--- src/rtl/status_flag_blk.sv ---
// Status-bit transfer block: moves a single rdata status bit to the master
// over a valid/master_ready handshake, counts completed transfers, and flags
// slave-side protocol violations while an offer is stalled.
//
// Handshake semantics: a transfer completes on a rising edge where
// valid=1 and master_ready=1. Once valid is raised against master_ready=0,
// the slave must hold valid high and rdata stable until the transfer
// completes. Dropping valid or changing rdata during the stall is a
// violation and sets the sticky proto_err flag.
module status_flag_blk #(
  parameter int CNT_W = 8
) (
  input  logic             clk,
  input  logic             rst,
  input  logic             rdata,
  input  logic             master_ready,
  input  logic             valid,
  input  logic             err_clr,
  output logic             sin,
  output logic             xfer,
  output logic             pending,
  output logic             proto_err,
  output logic [CNT_W-1:0] xfer_cnt
);

  // FSM encoding; the state register itself drives pending, so the state
  // is always observable at the port.
  localparam logic [0:0] IDLE = 1'b0;
  localparam logic [0:0] WAIT = 1'b1;

  localparam logic [CNT_W-1:0] CNT_ONE = CNT_W'(1);

  logic [0:0] state;
  logic [0:0] state_nxt;
  logic       hold;
  logic       hs;
  logic       viol;
  logic       enter_wait;

  assign hs = valid & master_ready;

  // Next-state and violation detection for the stall tracker.
  always_comb begin
    state_nxt  = state;
    viol       = 1'b0;
    enter_wait = 1'b0;
    case (state)
      IDLE: begin
        if (valid && !master_ready) begin
          state_nxt  = WAIT;
          enter_wait = 1'b1;
        end
      end
      WAIT: begin
        if (!valid) begin
          // Offer withdrawn before the master took it.
          viol      = 1'b1;
          state_nxt = IDLE;
        end else begin
          // Data must stay stable while stalled; a handshake still
          // completes on the same edge even if it changed.
          if (rdata != hold) viol = 1'b1;
          if (master_ready) state_nxt = IDLE;
        end
      end
      default: state_nxt = IDLE;
    endcase
  end

  // State register; pending is a direct copy of it.
  always_ff @(posedge clk) begin
    if (rst) state <= IDLE;
    else     state <= state_nxt;
  end

  assign pending = state[0];

  // Capture the offered bit when a stall begins, for stability checking.
  always_ff @(posedge clk) begin
    if (rst)             hold <= 1'b0;
    else if (enter_wait) hold <= rdata;
  end

  // Transfer datapath: status bit, completion pulse and wrapping counter.
  always_ff @(posedge clk) begin
    if (rst) begin
      sin      <= 1'b0;
      xfer     <= 1'b0;
      xfer_cnt <= '0;
    end else if (hs) begin
      sin      <= rdata;
      xfer     <= 1'b1;
      xfer_cnt <= xfer_cnt + CNT_ONE;
    end else begin
      xfer     <= 1'b0;
    end
  end

  // Sticky error flag; a new violation outranks a same-edge clear.
  always_ff @(posedge clk) begin
    if (rst)          proto_err <= 1'b0;
    else if (viol)    proto_err <= 1'b1;
    else if (err_clr) proto_err <= 1'b0;
  end

endmodule

--- config.mk ---
export PLATFORM = ihp-sg13g2
export DESIGN_NAME = status_flag_blk
export DESIGN_NICKNAME = d
export VERILOG_FILES = /design/src/rtl/status_flag_blk.sv
export SDC_FILE = /design/constraint.sdc
export NUM_CORES = 1
export LEC_CHECK = 0
export BUFFER_PORTS_ARGS = -buffer_cell sg13g2_buf_2
export CAP_MARGIN = 25
export CORE_AREA = 18 18 81 84
export CTS_CLUSTER_DIAMETER = 200
export DETAILED_ROUTE_END_ITERATION = 7
export DIE_AREA = 0 0 99 102
export SLEW_MARGIN = 30
export SYNTH_ARGS = -nofsm -noshare
export SYNTH_HDL_FRONTEND = slang
export SYNTH_SLANG_ARGS = --single-unit
--- constraint.sdc ---
create_clock -name clk -period 1.4 [get_ports clk]
set_clock_uncertainty 0.15 [all_clocks]
set_input_delay 0.14 -clock clk [delete_from_list [all_inputs] [get_ports clk]]
set_output_delay 0.14 -clock clk [all_outputs]
set_load 0.03 [all_outputs]
## Word-level counts from Yosys, hierarchy flattened

Cells that the tools add are included.

- Bits of input ports: 6
- Register bits after elaboration: 13

- $add $sub $neg: 1
- Bitwise logic cells: 2
- Multiplexer cells: 11
- Reduce and logical (&&, ||, !) cells: 3
- Eq/ne operators: 1

Operators with widths:

| kind | count |
|---|---|
| 1-bit two-way mux | 10 |
| 8-bit by 1-bit adder with 8-bit output (second input constant) | 1 |
| 1-bit one-hot mux with 2 select lines | 1 |
| 2-bit nonzero test | 1 |
| 1-bit bitwise AND | 1 |
| 1-bit logical AND | 1 |
| 1-bit zero test | 1 |
| 1-bit inequality test | 1 |
| 1-bit NOT | 1 |

## Depth between registers and ports, before layout

Gate-level depths: netlist of the first run.

- Depth after elaboration: 5
- Depth in mapped cells: 3
- Mapped depth without buffers: 3

## Worst setup path before layout of the first run

Ideal clock, no wire load.

- Path type: register to register
- Start point: register xfer_cnt[0]
- End point: register xfer_cnt[7]
- Slack: 0.302 ns
- Library setup time: 0.122 ns
- Period minus slack after synthesis: 1.098 ns
- Data arrival time: 0.826 ns
- Data required time: 1.128 ns
- Stages on the path, launching flop included: 4
- Cell sequence: dfrbpq_1 > nand4_1 > nor3_1 > mux2_1

- Cells in the longest elaborated chain, start to end: 1

RTL lines:

| element | RTL line | source |
|---|---|---|
| from (decl) | 23 | `output logic [CNT_W-1:0] xfer_cnt` |
| from (signal assigned) | 93 | `xfer_cnt <= xfer_cnt + CNT_ONE;` |
| 8-bit by 1-bit adder with 8-bit output | 93 |  |

Every way passes these cells.
A chain may end at the register's enable or synchronous reset.

## Worst setup path after layout of the first run

Same ends and word-level chain as after synthesis.

==> results of run 1 <==
-- layer usage --
layer	routed length, µm	GRT usage [%]	share of wire, %
Metal2	1080	7.57	60
Metal3	686	4.01	38
Metal4	28	0	1.6
Metal5	0	0	0
-- worst max-delay path, stage by stage (launching register included) --
cell	delay [ns]
sg13g2_dfrbpq_1	0.24
sg13g2_nand4_1	0.23
sg13g2_nor3_1	0.17
sg13g2_mux2_1	0.18
-- Yosys cell counts, drive strengths merged --
library cell  number
o21ai              3
mux2               3
a21oi              5
inv                4
xnor2              2
xor2               2
nand3b             2
nand2              3
nor2               8
a21o               1
nor3               2
and4               1
buf                1
nor2b              3
nand2b             2
nand3              4
dfrbpq            13
tiehi              1
nand4              2
-- power groups by stage --
stage / clock network, mW / logic [mW] / registers, mW
after CTS: 0.128 / 0.0420 / 0.511
after global routing: 0.144 / 0.0474 / 0.510
final: 0.121 / 0.0422 / 0.512
after global placement: 0 / 0.0414 / 0.522
after detailed placement: 0 / 0.0417 / 0.523
after floorplan: 0 / 0.0163 / 0.529
-- area by class of cell --
type	instances	area (µm²)	share of cell area [%]
flip-flops and latches	13	637	45.7
multi-input cells	43	439	31.5
repair buffers	19	169	12.1
tie cells	13	94.3	6.77
clock buffers	3	27.2	1.95
inverters	4	21.8	1.56
clock inverters	1	5.44	0.391
-- how the worst max path moves through the flow --
stage / depth (start not counted) / slack, ns / endpoint / start
floorplan: 3 / 0.30 / xfer_cnt[7] / xfer_cnt[0]
global placement: 4 / 0.33 / xfer_cnt[7] / valid
finish: 3 / 0.31 / xfer_cnt[7] / xfer_cnt[0]
detailed placement: 4 / 0.31 / xfer_cnt[7] / valid
CTS: 3 / 0.32 / xfer_cnt[7] / xfer_cnt[0]
global route: 3 / 0.25 / xfer_cnt[7] / xfer_cnt[0]
-- state kept, by name, indices dropped and copies added, names as in the netlist --
| signal | count |
|---|---|
| xfer_cnt | 8 |
| pending | 1 |
| hold | 1 |
| proto_err | 1 |
| xfer | 1 |
| sin | 1 |
-- through the flow --
stage	utilization, %	hold WS (ns)	cell area, µm²
2_1_floorplan	-	0.0902	1200
3_3_place_gp	33.9	0.138	1360
3_5_place_dp	33.9	0.142	1360
4_1_cts	34.8	0.00244	1390
5_1_grt	34.8	0.00959	1390
6_report	34.8	0.0115	1390
-- cells by family (layout without fill, tap and decap cells) --
logic type      Yosys count  after routing  synth area share (%)
flops                    13             13                  57.3
buf+inv                   5             27                  2.61
compound gates            9              9                  7.67
mux                       3              3                  4.89
simple gates             27             27                  21.7
xor+xnor                  4              4                  5.22
other cells               1             13                 0.653
-- placed cells by master (no fill, tap or decap), drive strengths merged --
| master | n |
|---|---|
| a21o | 1 |
| a21oi | 5 |
| and4 | 1 |
| buf | 22 |
| dfrbpq | 13 |
| inv | 5 |
| mux2 | 3 |
| nand2 | 3 |
| nand2b | 2 |
| nand3 | 4 |
| nand3b | 2 |
| nand4 | 2 |
| nor2 | 8 |
| nor2b | 3 |
| nor3 | 2 |
| o21ai | 3 |
| tiehi | 13 |
| xnor2 | 2 |
| xor2 | 2 |
==> results.md, run 1 <==
- Status: finished, final reports clean
- Average via count per standard cell: 5.23
- Cell type contributing the most total cell area after synthesis: sg13g2_dfrbpq_1
- IO Pins: 18
- Post-Synthesis Mean Instance Area: between 15 and 20 µm²
- Tap cells: 0
- Final period demand of the worst path: roughly 1.1 ns
- Cells after Synth: a little over 60
- # fillers: approximately 270
- Number of iterations in the first detailed-routing pass: 4
- Setup ws final: approximately 0.31 ns
- Critical Path AT: 1.00 ns
- Via count of the first global-routing pass: 540
- Layout-stage area growth over the synthesis result: 25.3%
- Initial antenna violation count: 0
- Aggregate global-route resource usage: under 10%
- Post-detailed-routing wire length: between 1.5 and 2 mm
- Number of diodes added for antenna fixing: 0
- Share of post-route cells with drive strength above 1: between 20% and 30%
- Power density relative to cell area: 484 nW/µm²
- Max-fanout violation count: 0
- Critical R2R Capture: xfer_cnt[7]
- Clock network fraction of design power: about 18%
- Cell internal power dissipation: 568 µW
- Clk Latency, worst-skew pair: roughly 0.17 ns
- Sequential-to-total area share from yosys stat: 57.3%
- Leading cell types by total area after synthesis: sg13g2_dfrbpq_1, sg13g2_nor2_1, sg13g2_mux2_1
- Reg2Reg Setup Slack: between 0.3 and 0.4 ns
- Initial core utilization: between 20% and 30%
- Placement row count: 17
- Placeable core region: between 4000 and 5000 µm²
- Count of state elements after synthesis: 13
- Number of clock buffers inserted by TritonCTS: 3
- Hold depth: 3
- Sequential share of power: between 70 and 80%
- Clock tree from TritonCTS: built
- Post-cts sizing count: 0
- Total power consumption of the routed design: 674 µW
- Logic gate share of total power: approximately 6.3%
- First-pass GRT wire length: between 3 and 4 mm
- Peak fanout along the critical path: 5
- Proportion of netlist area held by the largest area contributor: 57.3%
- P_leak: roughly 170 nW
- Worst Setup Path Type: reg -> reg
- Netlist Area Pre-Place: between 1000 and 1500 µm²
- Maximum buffer depth of the clock tree: 2
- Worst R2R Start: xfer_cnt[0]
- Number of nets in the layout: between 100 and 150
- Number of violations of the max-capacitance limit: 0
- Root buf cell: sg13g2_buf_2
- Path class of the lowest-slack min-delay path: in -> reg
- Tightest slew margin relative to the limit: about nine tenths
- Clock-pin slew of the registers on the worst-case setup and hold paths: roughly 0.080 ns
- Final Setup Violations: 0
- Vias after detailed routing: around 500
- Data required time of the critical path: roughly 1.3 ns
- Worst reg2reg path depth: 3
- Highest achievable clock rate: 920 MHz
- Post-placement worst setup slack: a little over 0.3 ns
- Accumulated negative setup slack: 0 ns
- Initial drt markers: 42
- Routed WL per cell: around 19 µm
- Slew at the pin closest to its max-slew limit: approximately 0.22 ns
- Die width: 99 µm
- Max-slew violation count: 0
- Synth warnings: 1
- Post-Layout Cell Count: 96
- Die Area: approximately 10000 µm²
- Inst Count DP: 92
- Endpoint with the worst hold slack: proto_err
- IR Drop Worst-Case VDD: 1.35 mV
- Maximum level of the CTS H-tree: 1
- Final weighted congestion in routability-driven placement: ~0.44
- Kind of start point of the critical path: flop
- Number of setup buffers added after CTS: 0
- Type of destination of the critical path: flop
- Drc violations: 0
- Grt ovf: 0
- Pin count of the biggest net entering global routing: 9
- Sw Pwr: about 110 µW
- Detail Route Antenna Nets: 0
- Sum of net half-perimeters after detailed placement: 1.44 mm
- Period utilisation layout: 77.6%
- Hold violation count in the final report: 0
- Total clock sinks: 13
- Launch point of the worst hold path: err_clr
- RSZ-0062 raised after global routing: false
- Sw Ratio: between 10% and 20%
- Number of input and output port buffers inserted: 17
- Library cells used by synthesis: 19
- Die Y-Extent: just over 100 µm
- CTS Hold Buffers Added: 0
(Power assumes the default switching activity.)
==> run 2, diff against run 1 <==
==> constraint.sdc (replaced) <==
create_clock -name clk -period 1 [get_ports clk]
set_clock_uncertainty 0.15 [all_clocks]
set_input_delay 0.1 -clock clk [delete_from_list [all_inputs] [get_ports clk]]
set_output_delay 0.1 -clock clk [all_outputs]
set_load 0.03 [all_outputs]
==> results.md, run 2 (synthesis gave the netlist of run 1 again) <==
- Status: finished, final reports clean
- Final Setup Violations: 0
- Number of diodes added for antenna fixing: 0
- Grt ovf: 0
- Post-detailed-routing wire length: between 2 and 2.5 mm
- Most frequent standard cell in the layout excluding fill and tap cells: sg13g2_buf_2
- Number of violations of the max-capacitance limit: 0
- Number of gates on the worst path with buffers counted: 4
- Pin count of the biggest net entering global routing: 9
- CP cell instances: nand4_1 -> buf_2 -> nor3_1 -> mux2_1
- Accumulated negative setup slack: 0 ns
- Placeable core region: roughly 4000 µm²
- Wl on Metal2: 1.16 mm
- Final weighted congestion in routability-driven placement: 0.457
- Tightest slew margin relative to the limit: a little over nine tenths
- Period utilisation layout: approximately 100%
- Reg2Reg Setup Slack: approximately 0.0014 ns
- Metal4 Wirelength: just under 40 µm
- Max FFs per register: 8
- Number of iterations in the first detailed-routing pass: 4
- Number of clock buffers inserted by TritonCTS: 3
- Layout-stage area growth over the synthesis result: 36.4%
- Die Area: between 10000 and 15000 µm²
- Final period demand of the worst path: 0.999 ns
- Power density relative to cell area: approximately 630 nW/µm²
- Total clock sinks: 13
- RSZ-0062 raised after global routing: true
- # fillers: 277
- Routed WL per cell: 18.9 µm
- Launch point of the critical path: xfer_cnt[1]
- First-pass GRT wire length: roughly 3.1 mm
- Number of nets in the layout: approximately 110
- Initial drt markers: 47
- Detail Route Antenna Nets: 0
- Maximum buffer depth of the clock tree: 2
- Sum of net half-perimeters after detailed placement: 1.60 mm
- Initial antenna violation count: 0
- Clk Latency, worst-skew pair: around 0.17 ns
- Highest achievable clock rate: ~1000 MHz
- Worst R2R Start: xfer_cnt[1]
- Placement row count: 17
- Max-fanout violation count: 0
- Vias after detailed routing: between 500 and 600
- Path class of the lowest-slack min-delay path: in -> reg
- Clock-pin slew of the registers on the worst-case setup and hold paths: roughly 0.080 ns
- Via count of the first global-routing pass: 495
- Type of destination of the critical path: flop
- Critical Path Sink: xfer_cnt[7]
- Number of input and output port buffers inserted: 17
- Critical Path AT: approximately 0.92 ns
- Slew at the pin closest to its max-slew limit: approximately 0.12 ns
- IR Drop Worst-Case VDD: 1.88 mV
- Commonest non-fill, non-tap cells in the layout: sg13g2_buf_2, sg13g2_tiehi, sg13g2_dfrbpq_1, sg13g2_buf_1, sg13g2_nor2_1
- Peak fanout along the critical path: 3
- Data required time of the critical path: slightly above 0.9 ns
- Total power consumption of the routed design: roughly 960 µW
- Delay of the slowest cell on the worst path: between 0.2 and 0.25 ns
- Max-slew violation count: 0
- Share of post-route cells with drive strength above 1: about a quarter
- Drc violations: 0
- Aggregate global-route resource usage: around 2.8%
- Sum of Metal3 wire segment lengths after detailed routing: around 800 µm
- Initial core utilization: about 28%
- Worst Path Buf+Inv: 1
- Tap cells: 0
- Maximum level of the CTS H-tree: 1
- Register cell area after layout: approximately 640 µm²
- Most flops, register: xfer_cnt
- Average via count per standard cell: just under 5
- P_leak: 158 nW
- Die Y-Extent: between 100 and 150 µm
- Root buf cell: sg13g2_buf_2
- Critical R2R Capture: xfer_cnt[7]
- Worst reg2reg path depth: 4
- Worst Setup Path Type: reg -> reg
- Top delay family on crit path: simple AND/OR/NAND/NOR gates
- IO Pins: 18
- Kind of start point of the critical path: flop
- Die width: 99 µm
- Multi-input gate area in the final layout: 448 µm²
- Critical-path cell with the highest stage delay: sg13g2_dfrbpq_2
- Hold violation count in the final report: 0
- Clock tree from TritonCTS: built
==> run 2: cell types whose count changed in the layout (fill, tap and decap cells not counted), moves of 2 or more <==
cell	previous run	this run
sg13g2_dfrbpq_1	13	9
sg13g2_dfrbpq_2	0	4
sg13g2_dlygate4sd3_1	0	2
sg13g2_buf_1	2	9
==> run 2: timing repair <==
action	CTS	global route
hold buffers	2	0
setup buffers	0	4
resized for setup	0	2
setup endpoints to repair	0	5
endpoints found under the hold margin	3	0
==> run 2: worst min-delay path by stage <==
| stage | startpoint | endpoint | cells after the start |
|---|---|---|---|
| final | rst | xfer_cnt[7] | 3 |
| after global routing | rst | xfer_cnt[7] | 3 |
| after CTS | rst | xfer_cnt[7] | 3 |
| after detailed placement | proto_err | proto_err | 2 |
| after global placement | sin | sin | 2 |
| after floorplan | valid | pending | 2 |
==> run 2: power by group <==
| group | switching (mW) | internal (mW) |
|---|---|---|
| sequential | 0.00431 | 0.712 |
| clock | 0.108 | 0.0635 |
| combinational | 0.0413 | 0.0282 |
==> run 2: worst reg2reg max path, stage delays in order (launching register included) <==
cell and delay (ns):
sg13g2_dfrbpq_2 0.21, sg13g2_nand4_1 0.14, sg13g2_buf_2 0.12, sg13g2_nor3_1 0.10
sg13g2_mux2_1 0.18
==> run 2: layout make-up <==
type                    instances  area share, %
flip-flops and latches         13           42.5
multi-input cells              43           29.5
repair buffers                 30           18.2
tie cells                      13           6.22
clock buffers                   3           1.79
inverters                       4           1.44
clock inverters                 1          0.359
==> run 2: routing by layer <==
metal   part of all wire (%)  track usage (%)
Metal2                    57             7.85
Metal3                    41             3.94
Metal4                   1.9                0
Metal5                     0                0
==> run 2: per-stage QoR <==
step	hold slack, ns	setup WS, ns	utilization, %	std cells	cell area (µm²)
global placement	0.140	0.0182	35.0	97	1400
detailed placement	0.142	0.0214	35.0	97	1400
floorplan	0.0502	-0.0267	-	74	1210
finish	0.0444	0.00139	37.8	107	1520
global route	0.0436	-0.0557	37.8	107	1520
CTS	0.0411	0.00329	36.7	103	1470
==> run 3, diff against run 2 <==
--- a/config.mk
+++ b/config.mk
@@ -5,6 +5,7 @@
 export SDC_FILE = /design/constraint.sdc
 export NUM_CORES = 1
 export LEC_CHECK = 0
+export ABC_AREA = 1
 export BUFFER_PORTS_ARGS = -buffer_cell sg13g2_buf_2
 export CAP_MARGIN = 25
 export CORE_AREA = 18 18 81 84
==> constraint.sdc (replaced) <==
create_clock -name clk -period 1.21 [get_ports clk]
set_clock_uncertainty 0.15 [all_clocks]
set_input_delay 0.121 -clock clk [delete_from_list [all_inputs] [get_ports clk]]
set_output_delay 0.121 -clock clk [all_outputs]
set_load 0.03 [all_outputs]
==> results.md, run 3 <==
- Average via count per standard cell: around 4.8
- Compound-Gate Fraction of Synth Area: a little under a tenth
- Root buf cell: sg13g2_buf_2
- Vias after detailed routing: 480
- Number of nets in the layout: between 100 and 150
- Commonest non-fill, non-tap cells in the layout: sg13g2_buf_2, sg13g2_dfrbpq_1, sg13g2_tiehi, sg13g2_inv_1
- Final Setup Violations: 0
- Leading cell types by total area after synthesis: sg13g2_dfrbpq_1, sg13g2_a21oi_1, sg13g2_nor3_1
- Hold depth: 3
- Number of clock buffers inserted by TritonCTS: 3
- Placeable core region: 4010 µm²
- Cells after Synth: between 60 and 70
- Die Area: just over 10000 µm²
- Number of diodes added for antenna fixing: 0
- Hold violation count in the final report: 1
- Endpoint with the worst hold slack: pending
- Placement row count: 17
- Critical R2R Capture: xfer_cnt[5]
- Proportion of netlist area held by the largest area contributor: between 60% and 70%
- Slew at the pin closest to its max-slew limit: about 0.14 ns
- Period utilisation layout: between 90 and 100%
- Netlist Area Pre-Place: 1050 µm²
- RSZ-0062 raised after global routing: false
- Initial antenna violation count: 0
- Sequential-to-total area share from yosys stat: a little over 60%
- Failing checks: negative hold slack
- Max-fanout violation count: 0
- Die width: around 99 µm
- Number of input and output port buffers inserted: 17
- Type of destination of the critical path: flop
- Top_reg_cell synth: sg13g2_dfrbpq_1
- Worst Setup Path Type: reg -> reg
- Status: complete, but fails checks
- Number of iterations in the first detailed-routing pass: 4
- Path class of the lowest-slack min-delay path: in -> reg
- Max FFs per register: 8
- Highest achievable clock rate: between 900 and 1000 MHz
- IR Drop Worst-Case VDD: between 1.5 and 2 mV
- Pin count of the biggest net entering global routing: 8
- Maximum buffer depth of the clock tree: 2
- Synthesized-area fraction occupied by xor and xnor cells: 0%
- Most flops, register: xfer_cnt
- Routed WL per cell: about 18 µm
- Critical Path AT: approximately 1 ns
- Number of violations of the max-capacitance limit: 0
- Die Y-Extent: slightly above 100 µm
- Via count of the first global-routing pass: ~450
- Worst reg2reg path depth: 7
- Layout-stage area growth over the synthesis result: 34.7%
- Data required time of the critical path: roughly 1.1 ns
- Max-slew violation count: 0
- Tap cells: 0
- Post-detailed-routing wire length: roughly 1.8 mm
- Count of state elements after synthesis: 13
- Share of post-route cells with drive strength above 1: a little over a quarter
- Tightest slew margin relative to the limit: approximately 95%
- Cell types with the highest counts after synthesis: sg13g2_dfrbpq_1, sg13g2_a21oi_1, sg13g2_inv_1, sg13g2_nor3_1, sg13g2_nor2_1
- Power density relative to cell area: roughly 560 nW/µm²
- Initial drt markers: 20
- Sum of net half-perimeters after detailed placement: around 1.4 mm
- Detail Route Antenna Nets: 0
- Clock-pin slew of the registers on the worst-case setup and hold paths: approximately 0.07 ns
- # fillers: 280
- Peak fanout along the critical path: 5
- Accumulated negative setup slack: 0 ns
- Post-Synthesis Mean Instance Area: between 15 and 20 µm²
- Most frequently used cell type in the post-synthesis netlist: sg13g2_dfrbpq_1
- IO Pins: 18
- Reg2Reg Setup Slack: 0.1 ns
- Post-cts sizing count: 0
- Total clock sinks: 13
- Synth warnings: 1
- Maximum level of the CTS H-tree: 1
- Library cells used by synthesis: 16
- Total power consumption of the routed design: about 790 µW
- Drc violations: 0
- P_leak: between 150 and 200 nW
- Initial core utilization: roughly a quarter
- Clk Latency, worst-skew pair: ~0.17 ns
- Cell type contributing the most total cell area after synthesis: sg13g2_dfrbpq_1
- Most frequent standard cell in the layout excluding fill and tap cells: sg13g2_buf_2
- Clock tree from TritonCTS: built
- Main combinational cell family by area after synthesis: simple AND/OR/NAND/NOR gates
- Launch point of the worst hold path: valid
- Aggregate global-route resource usage: 2.65%
- Multiplexer share of the synthesized area: 0%
- Final period demand of the worst path: ~1.1 ns
- Grt ovf: 0
- Worst R2R Start: xfer_cnt[0]
- Synthesized-area fraction occupied by and/or/nand/nor cells: approximately a quarter
- Kind of start point of the critical path: flop
- Final weighted congestion in routability-driven placement: around 0.46
- First-pass GRT wire length: about 2.8 mm
- Worst hold slack after final layout: -0.0116 ns
## run 3: cell types whose count changed in the layout (fill, tap and decap cells not counted), sizes merged, moves of 3 or more
cell,previous run,this run
dlygate4sd3,2,5
nand2,3,7
mux2,3,0
nor3,2,7
buf,31,22
inv,5,8
## run 3: logic make-up (layout without fill, tap and decap cells)
logic type	Yosys count	in the layout
and+or+nand+nor	28	28
other	1	13
AOI/OAI and AO/OA	11	11
buffers and inverters	8	35
DFF	13	13
## run 3: stage by stage
stage	utilization (%)	area, µm²	hold slack [ns]	std cells	setup slack (ns)
floorplan	-	1130	0.0297	73	0.0923
global placement	32.1	1290	0.120	90	0.140
detailed placement	32.1	1290	0.126	90	0.0987
CTS	35.0	1400	0.000791	99	0.0572
global route	35.2	1410	0.00479	100	0.00270
finish	35.2	1410	-0.0116	100	0.0993
## run 3: where the power goes
group,switching [mW],internal [mW]
logic,0.0302,0.0231
registers,0.00543,0.589
clock network,0.0870,0.0524
## run 3: layout make-up
class / instances / area (µm²) / area share, %
clock buffers: 3 / 27.2 / 1.93
inverters: 7 / 38.1 / 2.70
multi-input cells: 39 / 357 / 25.4
repair buffers: 24 / 250 / 17.8
flip-flops and latches: 13 / 637 / 45.2
tie cells: 13 / 94.3 / 6.69
clock inverters: 1 / 5.44 / 0.386
## run 3: layer usage
| metal | vias to the layer above | GRT usage [%] | routed length (µm) |
|---|---|---|---|
| Metal5 | - | 0 | 0 |
| Metal3 | 14 | 3.86 | 754 |
| Metal1 | 271 | - | - |
| Metal4 | 0 | 0 | 89 |
| Metal2 | 195 | 7.05 | 939 |
## run 3: critical path, stage by stage, from the launching register on
cell and delay, ns:
sg13g2_dfrbpq_1 0.25, sg13g2_nand2_2 0.07, sg13g2_nor2_2 0.08, sg13g2_nand3_1 0.13, sg13g2_buf_1 0.10, sg13g2_nor2b_1 0.08
sg13g2_nor2_1 0.05, sg13g2_nor3_1 0.08
## run 3: what timing repair did
item / CTS / global route
hold buffers: 5 / 1
hold endpoints to repair: 4 / 1
setup endpoints to repair: 0 / 2
setup buffers: 0 / 1
## run 3: how the worst max path moves through the flow
stage                     start          end  slack [ns]  cells after the start
finish              xfer_cnt[0]  xfer_cnt[5]         0.1                      7
global placement    xfer_cnt[0]  xfer_cnt[7]        0.14                      7
floorplan           xfer_cnt[0]  xfer_cnt[7]        0.09                      7
global route        xfer_cnt[0]  xfer_cnt[7]       0.003                      7
CTS                         rst      pending        0.06                      4
detailed placement  xfer_cnt[0]  xfer_cnt[7]         0.1                      7
